**src/rtl/ekf_uart_pkg.sv**
```systemverilog
// rtl/ekf_uart_pkg.sv - shared constants, FSM states and packet byte helper for the EKF UART streamer
package ekf_uart_pkg;

  localparam logic [7:0] PKT_HDR   = 8'hA5;
  localparam int         PKT_BYTES = 9;
  localparam int         ENTRY_W   = 49;

  typedef enum logic [1:0] {
    IDLE  = 2'd0,
    START = 2'd1,
    DATA  = 2'd2,
    STOP  = 2'd3
  } tx_state_e;

  // Entry layout is {mode, soc[23:0], vrc[23:0]}; the last packet byte is the XOR of the rest.
  function automatic logic [7:0] pkt_byte(input logic [ENTRY_W-1:0] entry, input logic [3:0] idx);
    logic [7:0] mode_b;
    logic [7:0] sum;
    mode_b = {7'b0, entry[48]};
    sum = PKT_HDR ^ mode_b ^ entry[47:40] ^ entry[39:32] ^ entry[31:24]
        ^ entry[23:16] ^ entry[15:8] ^ entry[7:0];
    case (idx)
      4'd0:    pkt_byte = PKT_HDR;
      4'd1:    pkt_byte = mode_b;
      4'd2:    pkt_byte = entry[47:40];
      4'd3:    pkt_byte = entry[39:32];
      4'd4:    pkt_byte = entry[31:24];
      4'd5:    pkt_byte = entry[23:16];
      4'd6:    pkt_byte = entry[15:8];
      4'd7:    pkt_byte = entry[7:0];
      default: pkt_byte = sum;
    endcase
  endfunction

endpackage

```
**src/rtl/ekf_result_fifo.sv**
```systemverilog
// rtl/ekf_result_fifo.sv - synchronous result FIFO with full/empty flags and same-cycle push/pop
module ekf_result_fifo
  import ekf_uart_pkg::*;
#(
  parameter int DEPTH = 4
) (
  input  logic               clk,
  input  logic               rst,
  input  logic               push,
  input  logic               pop,
  input  logic [ENTRY_W-1:0] wdata,
  output logic [ENTRY_W-1:0] rdata,
  output logic               full,
  output logic               empty
);

  localparam int AW = $clog2(DEPTH);

  logic [ENTRY_W-1:0] mem_q [DEPTH];
  logic [AW-1:0]      wr_ptr_q;
  logic [AW-1:0]      rd_ptr_q;
  logic [AW:0]        count_q;
  logic               do_push;
  logic               do_pop;

  assign empty   = (count_q == '0);
  assign full    = (count_q == (AW+1)'(DEPTH));
  assign do_pop  = pop & ~empty;
  // A pop in the same cycle frees the slot the push needs.
  assign do_push = push & (~full | do_pop);
  assign rdata   = mem_q[rd_ptr_q];

  always_ff @(posedge clk) begin
    if (do_push) mem_q[wr_ptr_q] <= wdata;
  end

  always_ff @(posedge clk) begin
    if (rst) begin
      wr_ptr_q <= '0;
      rd_ptr_q <= '0;
      count_q  <= '0;
    end else begin
      if (do_push) wr_ptr_q <= wr_ptr_q + 1'b1;
      if (do_pop)  rd_ptr_q <= rd_ptr_q + 1'b1;
      case ({do_push, do_pop})
        2'b10:   count_q <= count_q + 1'b1;
        2'b01:   count_q <= count_q - 1'b1;
        default: count_q <= count_q;
      endcase
    end
  end

endmodule

```
**src/rtl/ekf_uart_tx.sv**
```systemverilog
// rtl/ekf_uart_tx.sv - captures EKF results into a FIFO and streams 9-byte framed packets over 8N1 UART
module ekf_uart_tx
  import ekf_uart_pkg::*;
#(
  parameter int CLKS_PER_BIT = 868,
  parameter int FIFO_DEPTH   = 4
) (
  input  logic        clk,
  input  logic        rst,
  input  logic        ekf_done,
  input  logic [23:0] ekf_soc,
  input  logic [23:0] ekf_vrc,
  input  logic        mode,
  output logic        tx,
  output logic        busy,
  output logic        overflow
);

  localparam int                BAUD_W    = (CLKS_PER_BIT > 1) ? $clog2(CLKS_PER_BIT) : 1;
  localparam logic [BAUD_W-1:0] BAUD_LAST = BAUD_W'(CLKS_PER_BIT - 1);

  tx_state_e          state_q, state_d;
  logic               done_q;
  logic               capture;
  logic [BAUD_W-1:0]  baud_q;
  logic [2:0]         bit_idx_q;
  logic [3:0]         byte_idx_q;
  logic [ENTRY_W-1:0] pkt_q;
  logic               tx_q, tx_d;
  logic               ovf_q;
  logic               pop;
  logic               baud_done;
  logic               last_byte;
  logic               fifo_full;
  logic               fifo_empty;
  logic [ENTRY_W-1:0] fifo_rdata;
  logic [7:0]         cur_byte;

  assign capture   = ekf_done & ~done_q;
  assign baud_done = (baud_q == BAUD_LAST);
  assign last_byte = (byte_idx_q == 4'(PKT_BYTES - 1));
  assign cur_byte  = pkt_byte(pkt_q, byte_idx_q);

  ekf_result_fifo #(
    .DEPTH(FIFO_DEPTH)
  ) u_fifo (
    .clk  (clk),
    .rst  (rst),
    .push (capture),
    .pop  (pop),
    .wdata({mode, ekf_soc, ekf_vrc}),
    .rdata(fifo_rdata),
    .full (fifo_full),
    .empty(fifo_empty)
  );

  always_ff @(posedge clk) begin
    if (rst) state_q <= IDLE;
    else     state_q <= state_d;
  end

  always_comb begin
    state_d = state_q;
    unique case (state_q)
      IDLE:  if (!fifo_empty) state_d = START;
      START: if (baud_done) state_d = DATA;
      DATA:  if (baud_done && bit_idx_q == 3'd7) state_d = STOP;
      STOP: begin
        // Chain straight into the next queued packet so packets stay contiguous.
        if (baud_done) state_d = (!last_byte || !fifo_empty) ? START : IDLE;
      end
      default: state_d = IDLE;
    endcase
  end

  always_comb begin
    pop  = 1'b0;
    tx_d = 1'b1;
    unique case (state_q)
      IDLE:    pop  = ~fifo_empty;
      START:   tx_d = 1'b0;
      DATA:    tx_d = cur_byte[bit_idx_q];
      STOP:    pop  = baud_done & last_byte & ~fifo_empty;
      default: tx_d = 1'b1;
    endcase
  end

  always_ff @(posedge clk) begin
    if (rst) begin
      done_q     <= 1'b0;
      tx_q       <= 1'b1;
      ovf_q      <= 1'b0;
      baud_q     <= '0;
      bit_idx_q  <= '0;
      byte_idx_q <= '0;
      pkt_q      <= '0;
    end else begin
      done_q <= ekf_done;
      tx_q   <= tx_d;
      if (capture && fifo_full && !pop) ovf_q <= 1'b1;
      baud_q <= (state_q == IDLE || baud_done) ? '0 : baud_q + 1'b1;
      if (state_q == START)                 bit_idx_q <= '0;
      else if (state_q == DATA && baud_done) bit_idx_q <= bit_idx_q + 1'b1;
      if (pop) begin
        pkt_q      <= fifo_rdata;
        byte_idx_q <= '0;
      end else if (state_q == STOP && baud_done && !last_byte) begin
        byte_idx_q <= byte_idx_q + 1'b1;
      end
    end
  end

  assign tx       = tx_q;
  assign busy     = (state_q != IDLE) | ~fifo_empty;
  assign overflow = ovf_q;

endmodule

```
**config.mk**
```make
export PLATFORM = asap7
export DESIGN_NAME = ekf_uart_tx
export DESIGN_NICKNAME = d
export VERILOG_FILES = /design/src/rtl/ekf_uart_pkg.sv /design/src/rtl/ekf_result_fifo.sv /design/src/rtl/ekf_uart_tx.sv
export SDC_FILE = /design/constraint.sdc
export NUM_CORES = 1
export LEC_CHECK = 0
export BUFFER_PORTS_ARGS = -buffer_cell BUFx4_ASAP7_75t_R
export CORE_MARGIN = 1
export CORE_UTILIZATION = 39
export CORNER = TC
export CTS_CLUSTER_SIZE = 10
export DETAILED_ROUTE_END_ITERATION = 10
export SYNTH_ARGS = -nofsm -noshare
export SYNTH_HDL_FRONTEND = slang
export SYNTH_SLANG_ARGS = --single-unit
```
**constraint.sdc**
```tcl
# times in ps, capacitances in fF
create_clock -name clk -period 334 [get_ports clk]
set_input_delay 16.7 -clock clk [delete_from_list [all_inputs] [get_ports clk]]
set_output_delay 16.7 -clock clk [all_outputs]
set_load 3 [all_outputs]
```
==> results.toml, run 1 <==
[grt]
grt_pass1_vias = 12100
grt_max_degree = 47
overflow = 0
track_usage = 0.0816
grt_pass1_wl_mm = 6.25

[sta]
tightest_slew_ps = 127
slew_headroom = 0.603
setup_slack_ps = -9.45
post-route-min-period_ps = 343
rsz0062_at_grt = "true"
fin_skew_ps = 10.3
finalSetupViolCount = 100
fmax_mhz = 2910
slew_viol_final = 0
final-hold-violation-count = 0
post-route-period-util = 1.03

[worst_setup_path]
worst_r2r_path_depth = 9
rr_endpoint = "u_fifo.mem_q[2][44]$_DFFE_PP_"
critPathKind = "reg2reg"
crit_fanout = 12
reg2reg_slack_ps = -9
cp-start-kind = "flip-flop"
critPathRequiredTime_ps = 420
critical_path_arrival_ps = 429
endpoint_kind = "flip-flop"
r2r_start = "byte_idx_q[2]$_SDFFE_PP0P_"

[synthesis]
synth-simple-area-share = 0.231
ys_ff_latch = 274
syn-num-nets = 1538
synth-xor-area-share = 0.0427
synth_cells = 1486
ys_warn_count = 1
synth_compound_area_frac = 0.226
yosysSeqAreaShare = 0.417
synth_comb_area_leader = "simple AND/OR/NAND/NOR gates"
synth_area_per_cell_um2 = 0.129
synthAdderAreaFrac = 0
synth.distinct_cells = 33
syn-cell-area_um2 = 192

[hold_path]
min-delay-start = "ekf_soc[0]"
min_to = "u_fifo.mem_q[1][24]$_DFFE_PP_"
hold_path_class = "in2reg"
hold_depth = 5

[layout]
fillCellCount = 2337
most-common-layout-cells = "272 x DFFHQNx1, 183 x BUFx2, 171 x NOR2x1"
final_common_cell = "DFFHQNx1"
antenna_cells = 0
final_cells = 1927
drive_above_1_share = 0.424
multi_input_area_um2 = 96.7
area_growth_pct = 20.5
final_nets = 1805
seqCellArea_um2 = 79.9
fin_area_um2 = 231

[clock_tree]
path_clk_slew_ps = 13
htree_levels = 1
clk_latency_ps = 98
clock_sinks = 274
numCtsBuffers = 31
cts_buffer_depth = 3
cts_tree = "done"
clock-root-buffer = "BUFx8"

[drt]
wl_mm = 4.12
dr.pass1.iters = 4
drc_errors = 0
viasPerCell = 6.94
drt_iter0_drc = 350
ant_nets = 0
vias = 13400
drt-wirelength-per-cell_um = 2.14

[pwr]
p_sw_frac = 0.304
combPwrFrac = 0.400
leakage_nw = 225
p_clk_frac = 0.205
sequentialPowerShare = 0.395
p_int_mw = 3.50
powerDensity_nw_per_um2 = 21800
p_switching_mw = 1.53
ir_worst_vdd_mv = 7.20

[floorplanning]
num_io_pins = 55
start_util = 0.396
die_area_um2 = 584
core_area_um2 = 484
die_width_um = 24.2
die_h_um = 24.2
fp-row-count = 81

[run_status]
violations = "setup timing"
status = "finished, violations left"

[placement]
dpl.hpwl_mm = 2.64
portBuffers = 54
gp_congestion = 0.600
dp_cells = 1698
post_dp_cell_area_um2 = 204

[flow_run]
maxCapViolCount = 0
[state kept, by name, summed over array words and instances (netlist names)]
register	flops
byte_idx_q	4
bit_idx_q	3
tx	1
pkt_q	49
done_q	1
overflow	1
u_fifo.mem_q	196
state_q	2
u_fifo.wr_ptr_q	2
u_fifo.rd_ptr_q	2
u_fifo.count_q	3
baud_q	10
[what timing repair did]
action                                  CTS  global route
resized for setup                         3            52
hold buffers                            170             0
cloned                                    0             9
endpoints found under the setup margin   85           206
endpoints found under the hold margin   212             0
pin swaps                                 1             5
setup buffers                             4             2
[logic make-up (layout without fill, tap and decap cells)]
group,Yosys count,count (layout)
and+or+nand+nor,498,498
buffers and inverters,240,519
DFF,274,274
xor gates and xnor gates,51,51
AOI/OAI and AO/OA,423,423
[metal layers]
metal / GRT usage / wire length (um)
M2: 0.202 / 1760
M3: 0.166 / 2000
M4: 0.0128 / 258
M5: 0.0162 / 100
M6: 0 / 0
M7: 0 / 0
[cells in the mapped netlist]
| library cell | number | share of area |
|---|---|---|
| AND2x2 | 39 | 0.018 |
| AND3x1 | 24 | 0.011 |
| AND4x1 | 17 | 0.0090 |
| AND5x1 | 5 | 0.0030 |
| AO21x1 | 151 | 0.069 |
| AO21x2 | 57 | 0.030 |
| AO221x1 | 1 | 0.00076 |
| AO31x2 | 1 | 0.0012 |
| AO32x1 | 4 | 0.0024 |
| AO33x2 | 1 | 0.00076 |
| AOI21x1 | 12 | 0.0073 |
| AOI221x1 | 1 | 0.0011 |
| BUFx12f | 3 | 0.0041 |
| BUFx2 | 72 | 0.027 |
| BUFx3 | 8 | 0.0037 |
| BUFx4f | 3 | 0.0018 |
| BUFx5 | 2 | 0.0012 |
| BUFx6f | 20 | 0.015 |
| DFFHQNx1 | 274 | 0.42 |
| INVx1 | 132 | 0.030 |
| NAND2x1 | 157 | 0.072 |
| NAND3x1 | 1 | 0.00084 |
| NOR2x1 | 179 | 0.082 |
| OA211x2 | 105 | 0.064 |
| OA21x2 | 75 | 0.040 |
| OA22x2 | 5 | 0.0038 |
| OAI21x1 | 10 | 0.0061 |
| OR2x2 | 9 | 0.0041 |
| OR3x1 | 56 | 0.026 |
| OR4x1 | 9 | 0.0048 |
| OR5x1 | 2 | 0.0012 |
| XNOR2x2 | 48 | 0.040 |
| XOR2x2 | 3 | 0.0025 |
[how the worst max path moves through the flow]
| stage | start | endpoint | slack [ps] |
|---|---|---|---|
| detailed placement | byte_idx_q[2]$_SDFFE_PP0P_ | u_fifo.wr_ptr_q[1]$_SDFFE_PP0P_ | -0.6 |
| CTS | byte_idx_q[1]$_SDFFE_PP0P_ | u_fifo.mem_q[1][30]$_DFFE_PP_ | -4 |
| global route | byte_idx_q[2]$_SDFFE_PP0P_ | u_fifo.mem_q[2][42]$_DFFE_PP_ | -13 |
| floorplan | byte_idx_q[1]$_SDFFE_PP0P_ | u_fifo.mem_q[2][28]$_DFFE_PP_ | -14 |
| finish | byte_idx_q[2]$_SDFFE_PP0P_ | u_fifo.mem_q[2][44]$_DFFE_PP_ | -9 |
| global placement | byte_idx_q[2]$_SDFFE_PP0P_ | u_fifo.wr_ptr_q[1]$_SDFFE_PP0P_ | 0.4 |
[worst max-delay path, stage by stage, from the launching register on]
cell and delay (ps):
DFFHQNx1 58, AND3x4 32, AND4x1 30, AO32x1 31
OA211x2 44, AND3x2 37, BUFx6f 23, BUFx6f 27
NOR2x1 12, AO21x2 26
[through the flow]
stage | util | setup WS, ps | TNS, ps | power (mW) | hold WS (ps)
2_1_floorplan | - | -14.1 | -1890 | 3.67 | 22.7
3_3_place_gp | 0.420 | 0.390 | 0 | 3.93 | 49.6
3_5_place_dp | 0.420 | -0.553 | -0.791 | 3.94 | 49.4
4_1_cts | 0.469 | -4.46 | -137 | 5.00 | 0.0911
5_1_grt | 0.477 | -13.5 | -1450 | 5.21 | 0.717
6_report | 0.477 | -9.45 | -355 | 5.04 | 4.37
[area by class of cell]
cell class / count / area share
clock buffers: 44 / 0.0452
inverters: 132 / 0.0251
clock inverters: 1 / 0.000442
well taps: 162 / 0.0204
flip-flops and latches: 274 / 0.346
repair buffers: 342 / 0.145
multi-input cells: 972 / 0.418
[power groups by stage]
stage | logic (mW) | clock network [mW] | registers, mW
2_1_floorplan | 1.70 | 0 | 1.97
3_3_place_gp | 1.92 | 0 | 2.01
3_5_place_dp | 1.93 | 0 | 2.01
4_1_cts | 1.97 | 1.04 | 1.99
5_1_grt | 2.11 | 1.08 | 2.01
6_report | 2.02 | 1.03 | 1.99
No activity file was read; power rests on OpenSTA's default activity.
==> inputs of run 2 (changes only) <==
Settings changed: SYNTH_HIERARCHICAL set to 1, SYNTH_MINIMUM_KEEP_SIZE set to 0.
==> run 2 against run 1 <==
The run still ends with setup timing unresolved. Die area grew 1.2%. First-iteration DRC count grew 6.3%. Sequential power down 18%. Setup slack got worse by 63 ps. Total power decreased by 30%. Utilization up 1.1 points. Cell count increased by 3.1%. Global-route usage up 0.42 points. Non-clock buffer count grew 42. Critical path depth grew 2. Sequential share of layout area is 1.1 points lower. Critical endpoint is now u_fifo/mem_q[0][28]$_DFFE_PP_. Highest routed layer unchanged.
==> results.toml, run 2 <==
[floorplanning]
die_width_um = 24.3
die_area_um2 = 591
start_util = 0.394
core_area_um2 = 493
die_h_um = 24.3
num_io_pins = 55
fp-row-count = 82

[synthesis]
synth_compound_area_frac = 0.261
synth_area_per_cell_um2 = 0.128
netlist_top_cells_area = "DFFHQNx1 41%, AO21x1 12%, NOR2x1 6.8%, OA211x2 6.8%, NAND2x1 5.3%"
syn-num-nets = 1570
synth.most_common_cell = "DFFHQNx1"
netlist.area_leader.share = 0.414
synthArstFlopShare = 0
synth_comb_area_leader = "compound AO/OA/AOI/OAI gates"
yosysSeqAreaShare = 0.414
synthAdderAreaFrac = 0
ys_ff_latch = 276
synth_flop_cell = "DFFHQNx1"
synth_cells = 1518
synth-simple-area-share = 0.200
syn-cell-area_um2 = 194
synth.distinct_cells = 33
ys_top_cells_by_count = "276 x DFFHQNx1, 265 x AO21x1, 152 x NOR2x1, 127 x INVx1, 117 x NAND2x1"
ys_warn_count = 33
synth_area_leader_cell = "DFFHQNx1"
synth-xor-area-share = 0.0421

[pwr]
combPwrFrac = 0.247
p_sw_frac = 0.265
p_clk_frac = 0.291
p_int_mw = 2.60
powerDensity_nw_per_um2 = 14700
ir_worst_vdd_mv = 5.71
sequentialPowerShare = 0.462
leakage_nw = 237
p_switching_mw = 0.938

[worst_setup_path]
cp-start-kind = "flip-flop"
endpoint_kind = "flip-flop"
critPathRequiredTime_ps = 423
critical_path_arrival_ps = 496
critPathKind = "reg2reg"
crit_fanout = 22

[drt]
wl_mm = 4.32
vias = 14000
m2_length_mm = 1.79
drc_errors = 0
ant_nets = 0
drt_iter0_drc = 372
viasPerCell = 7.06
top_layer_used = "M5"
dr.pass1.iters = 4
drt-wirelength-per-cell_um = 2.17
m4WireLength_um = 266
dr_wl_m3_mm = 2.17

[grt]
grt_max_degree = 56
overflow = 0
track_usage = 0.0858
grt_pass1_wl_mm = 6.64
grt_pass1_vias = 13100

[clock_tree]
path_clk_slew_ps = 12
cts_tree = "done"
htree_levels = 1
numCtsBuffers = 31
cts_buffer_depth = 3
clk_latency_ps = 101
clock_sinks = 276
clock-root-buffer = "BUFx8"

[sta]
post-route-min-period_ps = 407
post-route-period-util = 1.22
slew_viol_final = 0
fin_skew_ps = 10.8
rsz0062_at_grt = "true"
slew_headroom = 0.530
tightest_slew_ps = 151
final-hold-violation-count = 0
finalSetupTns_ps = -13821
setup_slack_ps = -72.6
finalSetupViolCount = 259
fmax_mhz = 2460

[hold_path]
hold_path_class = "in2reg"

[layout]
final_nets = 1865
final_common_cell = "DFFHQNx1"
antenna_cells = 0
reg_top3 = "u_fifo/mem_q: 196 flops, pkt_q: 49 flops, baud_q: 10 flops"
drive_above_1_share = 0.416
regMostFlops = "u_fifo/mem_q"
area_growth_pct = 23.9
most-common-layout-cells = "274 x DFFHQNx1, 264 x AO21x1, 213 x BUFx2"
largest_reg_flops = 196

[placement]
dpl.hpwl_mm = 2.68
gp_congestion = 0.585
portBuffers = 54
place_ws_ps = -61.9

[flow_run]
maxCapViolCount = 0

[run_status]
status = "finished, violations left"
violations = "setup timing"
run 2: cell count changes after synthesis, moves of 9 or more:
cell	previous run	this run
AO21x1	151	265
NOR2x1	179	152
AOI21x1	12	51
AND4x1	17	4
OR3x1	56	85
BUFx6f	20	11
AND2x2	39	20
OA211x2	105	114
BUFx3	8	17
OA21x2	75	61
NAND2x1	157	117
BUFx2	72	87
AO21x2	57	0
run 2: power groups by stage:
stage	Combinational (mW)	Clock [mW]	Sequential [mW]
after global routing	0.916	1.08	1.65
after floorplan	0.706	0	1.62
after CTS	0.855	1.04	1.63
after detailed placement	0.778	0	1.64
final	0.873	1.03	1.63
after global placement	0.771	0	1.64
run 2: kinds of logic (layout without fill, tap and decap cells):
logic type,Yosys count,in the layout
xor+xnor,51,51
simple gates,436,436
flops,276,276
buf+inv,249,554
compound gates,506,506
run 2: final timing paths:
path                                  from                             to  slack, ps  cells past startpoint
min                             ekf_soc[5]  u_fifo/mem_q[2][29]$_DFFE_PP_          4                      5
min reg2reg  u_fifo/mem_q[1][24]$_DFFE_PP_  u_fifo/mem_q[1][24]$_DFFE_PP_         54                      1
max reg2reg           baud_q[7]$_SDFF_PP0_  u_fifo/mem_q[0][28]$_DFFE_PP_        -73                     11
max                   baud_q[7]$_SDFF_PP0_  u_fifo/mem_q[0][28]$_DFFE_PP_        -73                     11
run 2: final cells by class:
class,instances,area (um^2)
Multi-Input combinational cell,993,102
Tap cell,164,4.78
Timing Repair Buffer,384,37.6
Inverter,127,5.66
Sequential cell,276,80.5
Fill cell,2383,252
Clock buffer,41,10.2
Clock inverter,2,0.219
run 2: critical path, stage by stage (launching register included):
cell	delay [ps]
DFFHQNx1	56
NAND2x1	12
OR5x1	38
OR4x1	43
OR4x1	39
AO21x2	33
INVx6	11
OR2x2	22
OA211x2	41
BUFx24	35
NOR2x2	18
AO21x1	24
run 2: timing repair:
| action | 4_1_cts | 5_1_grt |
|---|---|---|
| gates resized for setup | 62 | 42 |
| hold buffers | 203 | 0 |
| endpoints found under the hold margin | 210 | 0 |
| setup buffers | 7 | 10 |
| setup endpoints to repair | 254 | 260 |
| cloned | 11 | 6 |
| pin swaps | 3 | 7 |
run 2: layer usage:
metal / global-route usage / vias up
M6: 0 / 0
M1: - / 5705
M4: 0.0140 / 91
M5: 0.0150 / 0
M7: 0 / -
M3: 0.183 / 531
M2: 0.202 / 7700
run 2: metrics by stage:
step                      instance area (um^2)  hold WS (ps)   util  instances  total power, mW
after global placement                     207          41.9  0.420       1711             2.41
after floorplan                            199          11.4      -       1518             2.33
after detailed placement                   207          41.2  0.420       1711             2.42
final                                      241          3.98  0.489       1987             3.54
after CTS                                  238        0.0928  0.482       1975             3.53
after global routing                       241          2.65  0.489       1987             3.64
==> inputs of run 3 (changes only) <==
Settings changed: BUFFER_PORTS_ARGS -buffer_cell BUFx4_ASAP7_75t_R to -buffer_cell BUFx2_ASAP7_75t_R, CORE_UTILIZATION 39 to 40.
==> run 3 against run 2 <==
The run still ends with setup timing unresolved. Total power increased by 4.3%. First-iteration DRC count decreased by 18%. Die area decreased by 2.3%. Wire length increased by 7.1%. Maximum frequency increased by 0.57%. Global-route usage increased by 0.83 points. Largest power group unchanged.
==> results.toml, run 3 (synthesis results as in run 2) <==
[run_status]
status = "finished, violations left"
violations = "setup timing"

[pwr]
powerDensity_nw_per_um2 = 14500
sequentialPowerShare = 0.446
ir_worst_vdd_mv = 6.57
p_sw_frac = 0.267
p_clk_frac = 0.292
p_switching_mw = 0.985
leakage_nw = 263
p_int_mw = 2.70
power_mw = 3.69
combPwrFrac = 0.262

[layout]
final_common_cell = "BUFx2"
area_growth_pct = 30.8
reg_top3 = "u_fifo/mem_q: 196 flops, pkt_q: 49 flops, baud_q: 10 flops"
regMostFlops = "u_fifo/mem_q"
most-common-layout-cells = "284 x BUFx2, 274 x DFFHQNx1, 264 x AO21x1"
antenna_cells = 0
largest_reg_flops = 196
drive_above_1_share = 0.467
final_nets = 1912

[worst_setup_path]
reg2reg_slack_ps = -70
cp-start-kind = "flip-flop"
critical_path_arrival_ps = 482
crit_fanout = 13
startpoint = "baud_q[2]$_SDFF_PP0_"
max_stage_delay_ps = 56
critPathRequiredTime_ps = 412
worst_r2r_path_depth = 11
worstSetupEndpoint = "u_fifo/mem_q[1][16]$_DFFE_PP_"
r2r_start = "baud_q[2]$_SDFF_PP0_"
slowest_stage = "DFFHQNx1"
rr_endpoint = "u_fifo/mem_q[1][16]$_DFFE_PP_"
crit_chain = "NAND2x1 > OR5x1 > OR4x1 > OR4x1 > AO21x2 > INVx6 > OR2x2 > OA211x2 > AND2x6 > BUFx12f > AO21x1"
critPathKind = "reg2reg"
endpoint_kind = "flip-flop"
critPathMostFrequentCell = "OR4x1"

[clock_tree]
htree_levels = 1
numCtsBuffers = 31
clock_sinks = 276
clock-root-buffer = "BUFx8"
path_clk_slew_ps = 12
clk_latency_ps = 99
cts_tree = "done"
cts_buffer_depth = 3

[sta]
post-route-min-period_ps = 404
rsz0062_at_grt = "true"
slew_viol_final = 0
tightest_slew_ps = 193
finalSetupTns_ps = -14777
slew_headroom = 0.396
finalSetupViolCount = 259
final-hold-violation-count = 0
fin_skew_ps = 10.4
fmax_mhz = 2470
setup_slack_ps = -70.3
post-route-period-util = 1.21

[floorplanning]
die_width_um = 24.0
die_area_um2 = 578
die_h_um = 24.0
fp-row-count = 81
start_util = 0.404
core_area_um2 = 481
num_io_pins = 55

[placement]
place_ws_ps = -59.3
gp_congestion = 0.576
portBuffers = 54
dpl.hpwl_mm = 2.75

[drt]
dr.pass1.iters = 6
drc_errors = 0
drt-wirelength-per-cell_um = 2.26
viasPerCell = 7.11
vias = 14500
ant_nets = 0
drt_iter0_drc = 305
wl_mm = 4.63

[hold_path]
hold_path_class = "in2reg"

[grt]
grt_max_degree = 58
grt_pass1_vias = 13500
overflow = 0
grt_pass1_wl_mm = 7.05
track_usage = 0.0940

[flow_run]
maxCapViolCount = 0
## run 3: cell types whose count changed in the layout (fill, tap and decap cells not counted), sizes merged
| cell | change |
|---|---|
| INV | -1 |
| BUF | +62 |
## run 3: critical path: cells and delay by family, from the launching register on
| kind | cells | cell delay (ps) |
|---|---|---|
| simple gates | 6 | 193 |
| flops | 1 | 56 |
| compound gates | 3 | 91 |
| buf+inv | 2 | 35 |
## run 3: per-stage QoR
| stage | cells | instance area, um^2 | util | hold slack (ps) |
|---|---|---|---|---|
| 5_1_grt | 2046 | 254 | 0.529 | 0.804 |
| 3_3_place_gp | 1717 | 205 | 0.427 | 39.9 |
| 4_1_cts | 2032 | 248 | 0.516 | 0.0812 |
| 3_5_place_dp | 1717 | 205 | 0.427 | 40.9 |
| 6_report | 2046 | 254 | 0.529 | 3.52 |
| 2_1_floorplan | 1518 | 199 | - | 11.4 |
## run 3: worst min path at each step
| stage | from | to | slack [ps] | depth (start not counted) |
|---|---|---|---|---|
| floorplan | rst | u_fifo/count_q[1]$_SDFFE_PP0P_ | 11 | 1 |
| global placement | rst | u_fifo/count_q[1]$_SDFFE_PP0P_ | 40 | 2 |
| detailed placement | ekf_done | done_q$_SDFF_PP0_ | 41 | 2 |
| CTS | rst | u_fifo/count_q[1]$_SDFFE_PP0P_ | 0.08 | 6 |
| global route | rst | u_fifo/count_q[1]$_SDFFE_PP0P_ | 0.8 | 6 |
| finish | rst | u_fifo/count_q[1]$_SDFFE_PP0P_ | 4 | 6 |
## run 3: area by class of cell
| class | count | area [um^2] |
|---|---|---|
| clock buffers | 56 | 11.3 |
| clock inverters | 1 | 0.0729 |
| fillers | 2281 | 227 |
| inverters | 127 | 5.70 |
| multi-input cells | 993 | 105 |
| flip-flops and latches | 276 | 80.5 |
| well taps | 162 | 4.72 |
| repair buffers | 431 | 46.5 |
## run 3: what timing repair did
action	4_1_cts	5_1_grt
pin swaps	46	30
hold buffers	204	0
endpoints found under the setup margin	258	260
endpoints found under the hold margin	211	0
cloned	39	6
gates resized for setup	190	95
setup buffers	15	18
## run 3: routing by layer
layer / up-vias / share of wire / wire length [um] / global-route usage
M7: - / 0 / 0 / 0
M6: 0 / 0 / 0 / 0
M5: 0 / 0.029 / 132 / 0.0204
M4: 115 / 0.070 / 324 / 0.0133
M3: 632 / 0.50 / 2300 / 0.197
M2: 7982 / 0.40 / 1870 / 0.226
M1: 5813 / - / - / -
## run 3: power groups by stage
stage / Clock, mW / Sequential (mW) / Combinational (mW)
2_1_floorplan: 0 / 1.62 / 0.706
3_3_place_gp: 0 / 1.64 / 0.765
3_5_place_dp: 0 / 1.64 / 0.773
4_1_cts: 1.08 / 1.63 / 0.930
5_1_grt: 1.12 / 1.66 / 1.01
6_report: 1.08 / 1.65 / 0.968
